===== src/rtl/apb_req_arbiter.sv =====
// apb_req_arbiter: round-robin sharing of one apb_master command port among NUM_REQ requesters,
// with one-shot start pulse, held command, routed response and a WAIT watchdog.
module apb_req_arbiter #(
    parameter int NUM_REQ    = 4,
    parameter int WAIT_LIMIT = 64
) (
    input  logic                    apb_clk,
    input  logic                    apb_reset,
    input  logic [NUM_REQ-1:0]      req,
    input  logic [8*NUM_REQ-1:0]    req_addr,
    input  logic [32*NUM_REQ-1:0]   req_wdata,
    input  logic [NUM_REQ-1:0]      req_dir,
    output logic [NUM_REQ-1:0]      rsp_done,
    output logic                    rsp_err,
    output logic [31:0]             rsp_rdata,
    output logic [NUM_REQ-1:0]      grant,
    output logic [7:0]              m_addr,
    output logic [31:0]             m_data,
    output logic                    m_data_dir,
    output logic                    m_data_valid,
    input  logic [31:0]             m_read_out_data,
    input  logic                    m_transaction_done,
    input  logic                    m_tranerr
);
    localparam int IW = $clog2(NUM_REQ);
    localparam int WW = $clog2(WAIT_LIMIT + 1);
    localparam logic [WW-1:0] WD_MAX = WW'(WAIT_LIMIT - 1);
    localparam logic [IW-1:0] LAST_RST = IW'(NUM_REQ - 1);

    typedef enum logic [1:0] {IDLE, ISSUE, WAIT, RESP} state_t;

    state_t              state_q, state_d;
    logic [NUM_REQ-1:0]  grant_q, grant_d, rsp_done_q, rsp_done_d;
    logic                rsp_err_q, rsp_err_d, m_dir_q, m_dir_d, m_valid_q, m_valid_d;
    logic [31:0]         rsp_rdata_q, rsp_rdata_d, m_data_q, m_data_d;
    logic [7:0]          m_addr_q, m_addr_d;
    logic [WW-1:0]       wd_q, wd_d;
    logic [IW-1:0]       last_q, last_d, win;
    logic                found;
    logic [7:0]          addr_a  [NUM_REQ];
    logic [31:0]         wdata_a [NUM_REQ];

    for (genvar g = 0; g < NUM_REQ; g++) begin : g_unpack
        assign addr_a[g]  = req_addr[8*g +: 8];
        assign wdata_a[g] = req_wdata[32*g +: 32];
    end

    // explicit wrap keeps the candidate index below NUM_REQ for any requester count
    function automatic logic [IW-1:0] rr_idx(input logic [IW-1:0] base, input int k);
        int s;
        s = int'(base) + k;
        return IW'(s >= NUM_REQ ? s - NUM_REQ : s);
    endfunction

    always_comb begin
        found = 1'b0;
        win   = last_q;
        for (int k = 1; k <= NUM_REQ; k++) begin
            if (!found && req[rr_idx(last_q, k)]) begin
                found = 1'b1;
                win   = rr_idx(last_q, k);
            end
        end
    end

    always_comb begin
        state_d     = state_q;
        grant_d     = grant_q;
        rsp_done_d  = rsp_done_q;
        rsp_err_d   = rsp_err_q;
        rsp_rdata_d = rsp_rdata_q;
        m_addr_d    = m_addr_q;
        m_data_d    = m_data_q;
        m_dir_d     = m_dir_q;
        m_valid_d   = m_valid_q;
        wd_d        = wd_q;
        last_d      = last_q;
        case (state_q)
            IDLE: if (found) begin
                state_d   = ISSUE;
                grant_d   = NUM_REQ'(1) << win;
                m_addr_d  = addr_a[win];
                m_dir_d   = req_dir[win];
                m_data_d  = req_dir[win] ? wdata_a[win] : '0;
                m_valid_d = 1'b1;
                last_d    = win;
            end
            ISSUE: begin
                state_d   = WAIT;
                m_valid_d = 1'b0;
                wd_d      = '0;
            end
            WAIT: begin
                wd_d = wd_q + 1'b1;
                // done outranks tranerr, which outranks the watchdog
                if (m_transaction_done || m_tranerr || wd_q == WD_MAX) begin
                    state_d     = RESP;
                    rsp_done_d  = grant_q;
                    rsp_err_d   = !m_transaction_done;
                    rsp_rdata_d = (m_transaction_done && !m_dir_q) ? m_read_out_data : '0;
                end
            end
            RESP: begin
                state_d     = IDLE;
                grant_d     = '0;
                rsp_done_d  = '0;
                rsp_err_d   = 1'b0;
                rsp_rdata_d = '0;
            end
            default: state_d = IDLE;
        endcase
    end

    always_ff @(posedge apb_clk or posedge apb_reset) begin
        if (apb_reset) begin
            state_q     <= IDLE;
            grant_q     <= '0;
            rsp_done_q  <= '0;
            rsp_err_q   <= 1'b0;
            rsp_rdata_q <= '0;
            m_addr_q    <= '0;
            m_data_q    <= '0;
            m_dir_q     <= 1'b0;
            m_valid_q   <= 1'b0;
            wd_q        <= '0;
            last_q      <= LAST_RST;
        end else begin
            state_q     <= state_d;
            grant_q     <= grant_d;
            rsp_done_q  <= rsp_done_d;
            rsp_err_q   <= rsp_err_d;
            rsp_rdata_q <= rsp_rdata_d;
            m_addr_q    <= m_addr_d;
            m_data_q    <= m_data_d;
            m_dir_q     <= m_dir_d;
            m_valid_q   <= m_valid_d;
            wd_q        <= wd_d;
            last_q      <= last_d;
        end
    end

    assign grant        = grant_q;
    assign rsp_done     = rsp_done_q;
    assign rsp_err      = rsp_err_q;
    assign rsp_rdata    = rsp_rdata_q;
    assign m_addr       = m_addr_q;
    assign m_data       = m_data_q;
    assign m_data_dir   = m_dir_q;
    assign m_data_valid = m_valid_q;
endmodule


===== config.mk =====
export PLATFORM = ihp-sg13g2
export DESIGN_NAME = apb_req_arbiter
export DESIGN_NICKNAME = d
export VERILOG_FILES = /design/src/rtl/apb_req_arbiter.sv
export SDC_FILE = /design/constraint.sdc
export NUM_CORES = 1
export LEC_CHECK = 0
export BUFFER_PORTS_ARGS = -buffer_cell sg13g2_buf_2
export CAP_MARGIN = 20
export CORE_UTILIZATION = 30
export CTS_BUF_LIST = sg13g2_buf_4 sg13g2_buf_8
export DETAILED_ROUTE_END_ITERATION = 8
export SLEW_MARGIN = 20
export SYNTH_ARGS = -nofsm -noshare
export SYNTH_HDL_FRONTEND = slang
export SYNTH_SLANG_ARGS = --single-unit

===== constraint.sdc =====
create_clock -name apb_clk -period 3.01 [get_ports apb_clk]
set_input_delay 0.602 -clock apb_clk [delete_from_list [all_inputs] [get_ports apb_clk]]
set_output_delay 0.602 -clock apb_clk [all_outputs]
set_load 0.01 [all_outputs]

# After elaboration in Yosys (flattened, before gate mapping)
# Cells that the tools add are included.
[word_totals]
elab_cells = 103
in_bits = 204
register_bits = 94
output_inout_bits = 83
[op_classes]
n_shift = 1
n_mux = 44
add_sub_neg = 9
eq_ne = 6
n_bitwise = 1
magnitude_cmp = 10
n_reduce_logical = 21
[ops]
columns = ["cell", "n"]
rows = [
  ["two-way mux 32 bit", 5],
  ["binary-select mux 32 bit (select 2 bit)", 1],
  ["one-hot mux 32 bit (2 select lines)", 1],
  ["two-way mux 2 bit", 10],
  ["binary-select mux 8 bit (select 2 bit)", 1],
  ["two-way mux 8 bit", 2],
  ["one-hot mux 4 bit (2 select lines)", 2],
  ["less-than comparator 2 x 3 -> 1 bit, second input constant", 5],
  ["one-hot mux 7 bit (2 select lines)", 1],
  [">= comparator 3 bit, second input constant", 4],
  ["two-way mux 1 bit", 11],
  ["binary-select mux 1 bit (select 2 bit)", 5],
  ["AND reduction 2 bit", 5],
  ["two-way mux 4 bit", 2],
  ["one-hot mux 2 bit (4 select lines)", 1],
  ["nonzero test 2 bit", 4],
  ["subtractor 2 x 1 -> 2 bit, second input constant", 4],
  ["adder 7 x 1 -> 7 bit, second input constant", 1],
  ["== test 7 x 6 -> 1 bit, second input constant", 1],
  ["adder 2 x 2 -> 3 bit, second input constant", 2],
  ["zero test 1 bit", 5],
  ["adder 2 x 3 -> 4 bit, second input constant", 1],
  ["== test 2 bit, second input constant", 2],
  [">= comparator 4 x 3 -> 1 bit, second input constant", 1],
  ["other kinds (9)", 15],
]

# Longest topological paths before layout
[depth]
depth_word = 20
depth_mapped = 9
mapped_depth_nobuf = 5

# Least setup slack after synthesis
# OpenSTA, ideal clock, no wires.
[synth_path]
path_type = "input to register"
from = "in req[0]"
to = "reg m_addr_q[6], in the netlist m_addr[6]"
setup_time_ns = 0.121
path_stages = 8
arrival_time_ns = 1.446
path_slack_ns = 1.443
n_path_buf = 3
required_time_ns = 2.889
cell_sequence = "nor4_1 nor3_1 buf_1 nand4_1 buf_2 buf_1 a21oi_1 or3_1"
[synth_via]
elab_chain_cells = 16
elab_cells_between_ends = 27
cone_classes = "19 x mux; 1 x bitwise; 7 x reduce/logical"
[synth_rtl]
columns = ["item", "line", "rtl"]
rows = [
  ["from (decl)", "9", "input logic [NUM_REQ-1:0] req,"],
  ["binary-select mux 1 bit (select 2 bit)", "59", "if (!found && req[rr_idx(last_q, k)]) begin"],
  ["two-way mux 1 bit (implied by the code)", "59", ""],
  ["two-way mux 1 bit", "59", ""],
  ["zero test 1 bit", "59", ""],
  ["logical AND 1 bit", "59", ""],
  ["two-way mux 1 bit", "59", ""],
  ["zero test 1 bit", "59", ""],
  ["logical AND 1 bit", "59", ""],
  ["two-way mux 1 bit", "59", ""],
  ["zero test 1 bit", "59", ""],
  ["logical AND 1 bit", "59", ""],
  ["two-way mux 2 bit", "59", ""],
  ["NOT 2 -> 3 bit (implied by the code)", "82", "m_addr_d = addr_a[win];"],
  ["binary-select mux 8 bit (select 2 bit)", "82", ""],
  ["two-way mux 8 bit (implied by the code) (2 in series)", "82", ""],
  ["to (signal assigned)", "133", "m_addr_q <= m_addr_d;"],
  ["to (decl)", "36", "logic [7:0] m_addr_q, m_addr_d;"],
]
# Several ways; a longest one is shown, not always the timed one. The select of a mux whose other input is x is not followed.
# A chain may end at the register's enable or synchronous reset.

# Worst setup path in the final report
[layout_path]
from = "in req[0]"
to = "reg m_data_q[23], in the netlist m_data[23]"
[layout_via]
elab_chain_cells = 17
elab_cells_between_ends = 30
cone_classes = "22 x mux; 1 x bitwise; 7 x reduce/logical"
[layout_rtl]
columns = ["item", "line", "rtl"]
rows = [
  ["binary-select mux 1 bit (select 2 bit)", "59", ""],
  ["two-way mux 1 bit (implied by the code)", "59", ""],
  ["two-way mux 1 bit", "59", ""],
  ["zero test 1 bit", "59", ""],
  ["logical AND 1 bit", "59", ""],
  ["two-way mux 1 bit", "59", ""],
  ["zero test 1 bit", "59", ""],
  ["logical AND 1 bit", "59", ""],
  ["two-way mux 1 bit", "59", ""],
  ["zero test 1 bit", "59", ""],
  ["logical AND 1 bit", "59", ""],
  ["two-way mux 2 bit", "59", ""],
  ["NOT 2 -> 3 bit (implied by the code)", "84", "m_data_d = req_dir[win] ? wdata_a[win] : '0;"],
  ["binary-select mux 32 bit (select 2 bit)", "84", ""],
  ["two-way mux 32 bit (implied by the code) (2 in series)", "84", ""],
  ["two-way mux 32 bit", "84", ""],
  ["to (signal assigned)", "134", "m_data_q <= m_data_d;"],
  ["to (decl)", "35", "logic [31:0] rsp_rdata_q, rsp_rdata_d, m_data_q, m_data_d;"],
]
# Several ways; a longest one is shown, not always the timed one. The select of a mux whose other input is x is not followed.

==> key figures <==
Status
  – Status: finished with violations
  – Failing checks: fanout limit

CTS
  – CTS tree: built
  – H-tree levels: 4
  – CTS Sinks: 94
  – Setup Buffers After CTS: 0
  – Clk buf depth: 2
  – Root buffer cell: buf_8
  – Post-CTS resize count: 0
  – TritonCTS buffer count: 17
  – Clk Latency, worst-skew pair: about 230 ps
  – CTS Hold Bufs: 0
  – Clock-pin slew on the worst setup and hold paths: around 30 ps

Power
  – PwrDens: around 370 mW/mm2
  – Sequential power share: roughly 46%
  – Sw Pwr: ~1.8 mW
  – Internal cell power: 3.698 mW
  – Clk pwr share: a little over an eighth
  – Comb pwr share: about two fifths
  – Leak: 1504 nW
  – Net Sw Frac: between 30% and 40%
  – VDD IR-drop max: between 5000 and 6000 uV

STA
  – Worst relative slew slack: around 84%
  – Max-fanout violation count: 1
  – Setup_tns: 0 ps
  – Fin crit share: roughly 70%
  – Clock Skew: ~5.7 ps
  – Unrepaired setup endpoints after global routing: false
  – Final setup viols: 0
  – Fmax: roughly 480 MHz
  – Final Critical Period: around 2100 ps
  – Fin. Hold Viols: 0
  – Worst slew pin tran: slightly above 400 ps
  – Max Slew Vio Count: 0
  – Setup ws final: 932.1 ps

GRT
  – Initial antenna violation count: 0
  – GRT Overall Usage: between 8 and 9%
  – First-pass GRT wire length: around 53,000 um
  – Gr ovfl total: 0
  – Vias in the first global route: ~7,200
  – Pin count of the biggest net entering global routing: 17

Yosys
  – Yosys warns: 1
  – Mapped cell area: 0.01152 mm2
  – Distinct cells, synth: 30
  – Syn avg cell area: approximately 15 um2
  – Mapped Nets: just under 1,000
  – Sequential area share after synthesis: between 30% and 40%
  – Synth Instances: between 700 and 800
  – #FFs+latches synth: between 90 and 100
  – Ys flop type: dfrbpq_1

Finish
  – Syn-to-layout area delta: 27.22%
  – Most common cell after layout, fill and taps aside: buf_2
  – Post-Layout Cell Count: around 1,100
  – Layout filler cell count: 2,447
  – Net count, final: about 1,300
  – # diodes: 0
  – Ratio of cells with drive above 1 in the final layout: between 20 and 30%
  – Finished Core Util: approximately 39%
  – Most frequent cells in the layout: 291 x buf_2, 129 x buf_1, 118 x a21o_1

Placed design
  – Placed cells: between 1,000 and 1,500
  – Final RePlAce weighted congestion: 0.6065
  – Post-Place Worst Slack: ~670 ps
  – Final HPWL DP: 29,800 um
  – Port bufs: 286

Critical path
  – Worst path max stage delay: 250 ps
  – WP buf/inv: 5
  – Delay-heaviest family, CP: buffers and inverters
  – Slowest cell on crit path: a22oi_1
  – Crit path top cell by count: buf_1
  – Worst path cell trace: buf_2 > nor2b_1 > a22oi_1 > buf_1 > buf_1 > buf_1 > buf_1 > nand4_1 > a221oi_1 > or3_1
  – Crit path launch type: primary input
  – Crit path max fanout: 8
  – CP endpoint kind: flop
  – Worst Path Arrival: around 2200 ps
  – WS Path Type: primary input to flop
  – CP required: about 3100 ps

Floorplanning
  – Well-tap cell count: 0
  – Die Y: about 230 um
  – Initial Utilization: a little under a third
  – # rows: 51
  – Ports: around 290
  – Core area: between 0.03 and 0.04 mm2
  – Die area: ~0.053 mm2
  – Chip width: roughly 230 um

Route
  – Iteration-0 DRC Markers: between 500 and 600
  – Metal4 Wirelength: 1017 um
  – Total Wirelength: 35,280 um
  – Routed Metal2 length: approximately 18,000 um
  – Via count: just under 7,000
  – Metal3 Wirelength: ~16,000 um
  – Vias/cell: 6.206
  – 1st-pass router iterations: 7
  – WL/cell: around 32 um
  – Antenna Nets Post-Route: 0
  – Number of remaining DRC errors: 0

Min path
  – Worst hold path class: flop to flop

Flow run
  – Max Cap Violations: 0
==> path summary, 6_finish.rpt <==
kind                               from       endpoint  slack (ps)  depth (start not counted)
hold / removal             m_data_valid   m_data_valid         290                          2
hold reg to reg            m_data_valid   m_data_valid         290                          2
setup / recovery                 req[0]     m_data[23]         930                         10
min in group asynchronous     apb_reset  rsp_rdata[21]         700                          2
max in group asynchronous     apb_reset        wd_q[6]        1590                          5
setup reg to reg              last_q[1]     m_data[23]        1100                          9
==> cell families (layout without fill, tap and decap cells) <==
| kind of cell | after synthesis | in the layout | share of synthesized area, % |
|---|---|---|---|
| and+or+nand+nor | 286 | 286 | 23.82 |
| AOI/OAI and AO/OA | 232 | 232 | 25.51 |
| muxes | 2 | 2 | 0.3150 |
| xor gates and xnor gates | 1 | 1 | 0.1260 |
| buffers and inverters | 152 | 499 | 10.25 |
| DFF | 94 | 94 | 39.98 |
==> final cells by class <==
type	count	area, um2	area share [%]
clock buffers	17	401.0	2.736
inverters	60	328.4	2.241
clock inverters	2	10.89	0.07429
repair buffers	420	3576	24.40
flip-flops and latches	94	4605	31.42
multi-input cells	521	5734	39.12
==> sequential cells by signal, summed over array words and instances (netlist names) <==
name	flops
grant	4
last_q	2
m_addr	8
m_data	32
m_data_dir	1
m_data_valid	1
rsp_done	4
rsp_err	1
rsp_rdata	32
state_q	2
wd_q	7
==> synthesized netlist by cell type, types with 34 or more instances <==
library cell	number	area share, %
dfrbpq_1	94	40
a221oi_1	73	9.2
nand2_1	48	3.0
inv_1	59	2.8
and2_1	37	2.9
buf_1	46	2.9
nand3_1	55	4.3
nand4_1	34	3.2
buf_2	42	3.3
a21o_1	118	13
nor2b_1	44	3.5
or3_1	41	4.5
==> tightest hold or removal path, delay by kind of cell (launching register included) <==
family                 cells  cell delay, ps
AO/OA/AOI/OAI              1              50
flip-flops                 1             180
buffers and inverters      1              40
==> power groups by stage <==
stage          logic, mW  registers (mW)  clock network [mW]
2_1_floorplan       1.38            2.56                   0
6_report            2.19            2.52               0.736
3_5_place_dp        2.20            2.54                   0
3_3_place_gp        2.17            2.54                   0
4_1_cts             2.20            2.53               0.758
5_1_grt             2.42            2.56               0.803
==> routing by layer <==
layer | global-route usage, % | share of wire, % | up-vias
Metal1 | - | - | 3523
Metal2 | 20.81 | 50 | 3208
Metal3 | 14.16 | 47 | 180
Metal4 | 0.1301 | 2.9 | 2
Metal5 | 0 | 0.020 | -
==> through the flow <==
step                power [mW]  hold slack, ps  instance area, um2
finish                   5.452           294.7               14650
CTS                      5.482           295.2               14650
detailed placement       4.737           284.4               14240
global placement         4.712           289.9               14240
floorplan                3.944           271.8               11520
global route             5.786           317.2               14650
Power figures use the tool's default switching activity.
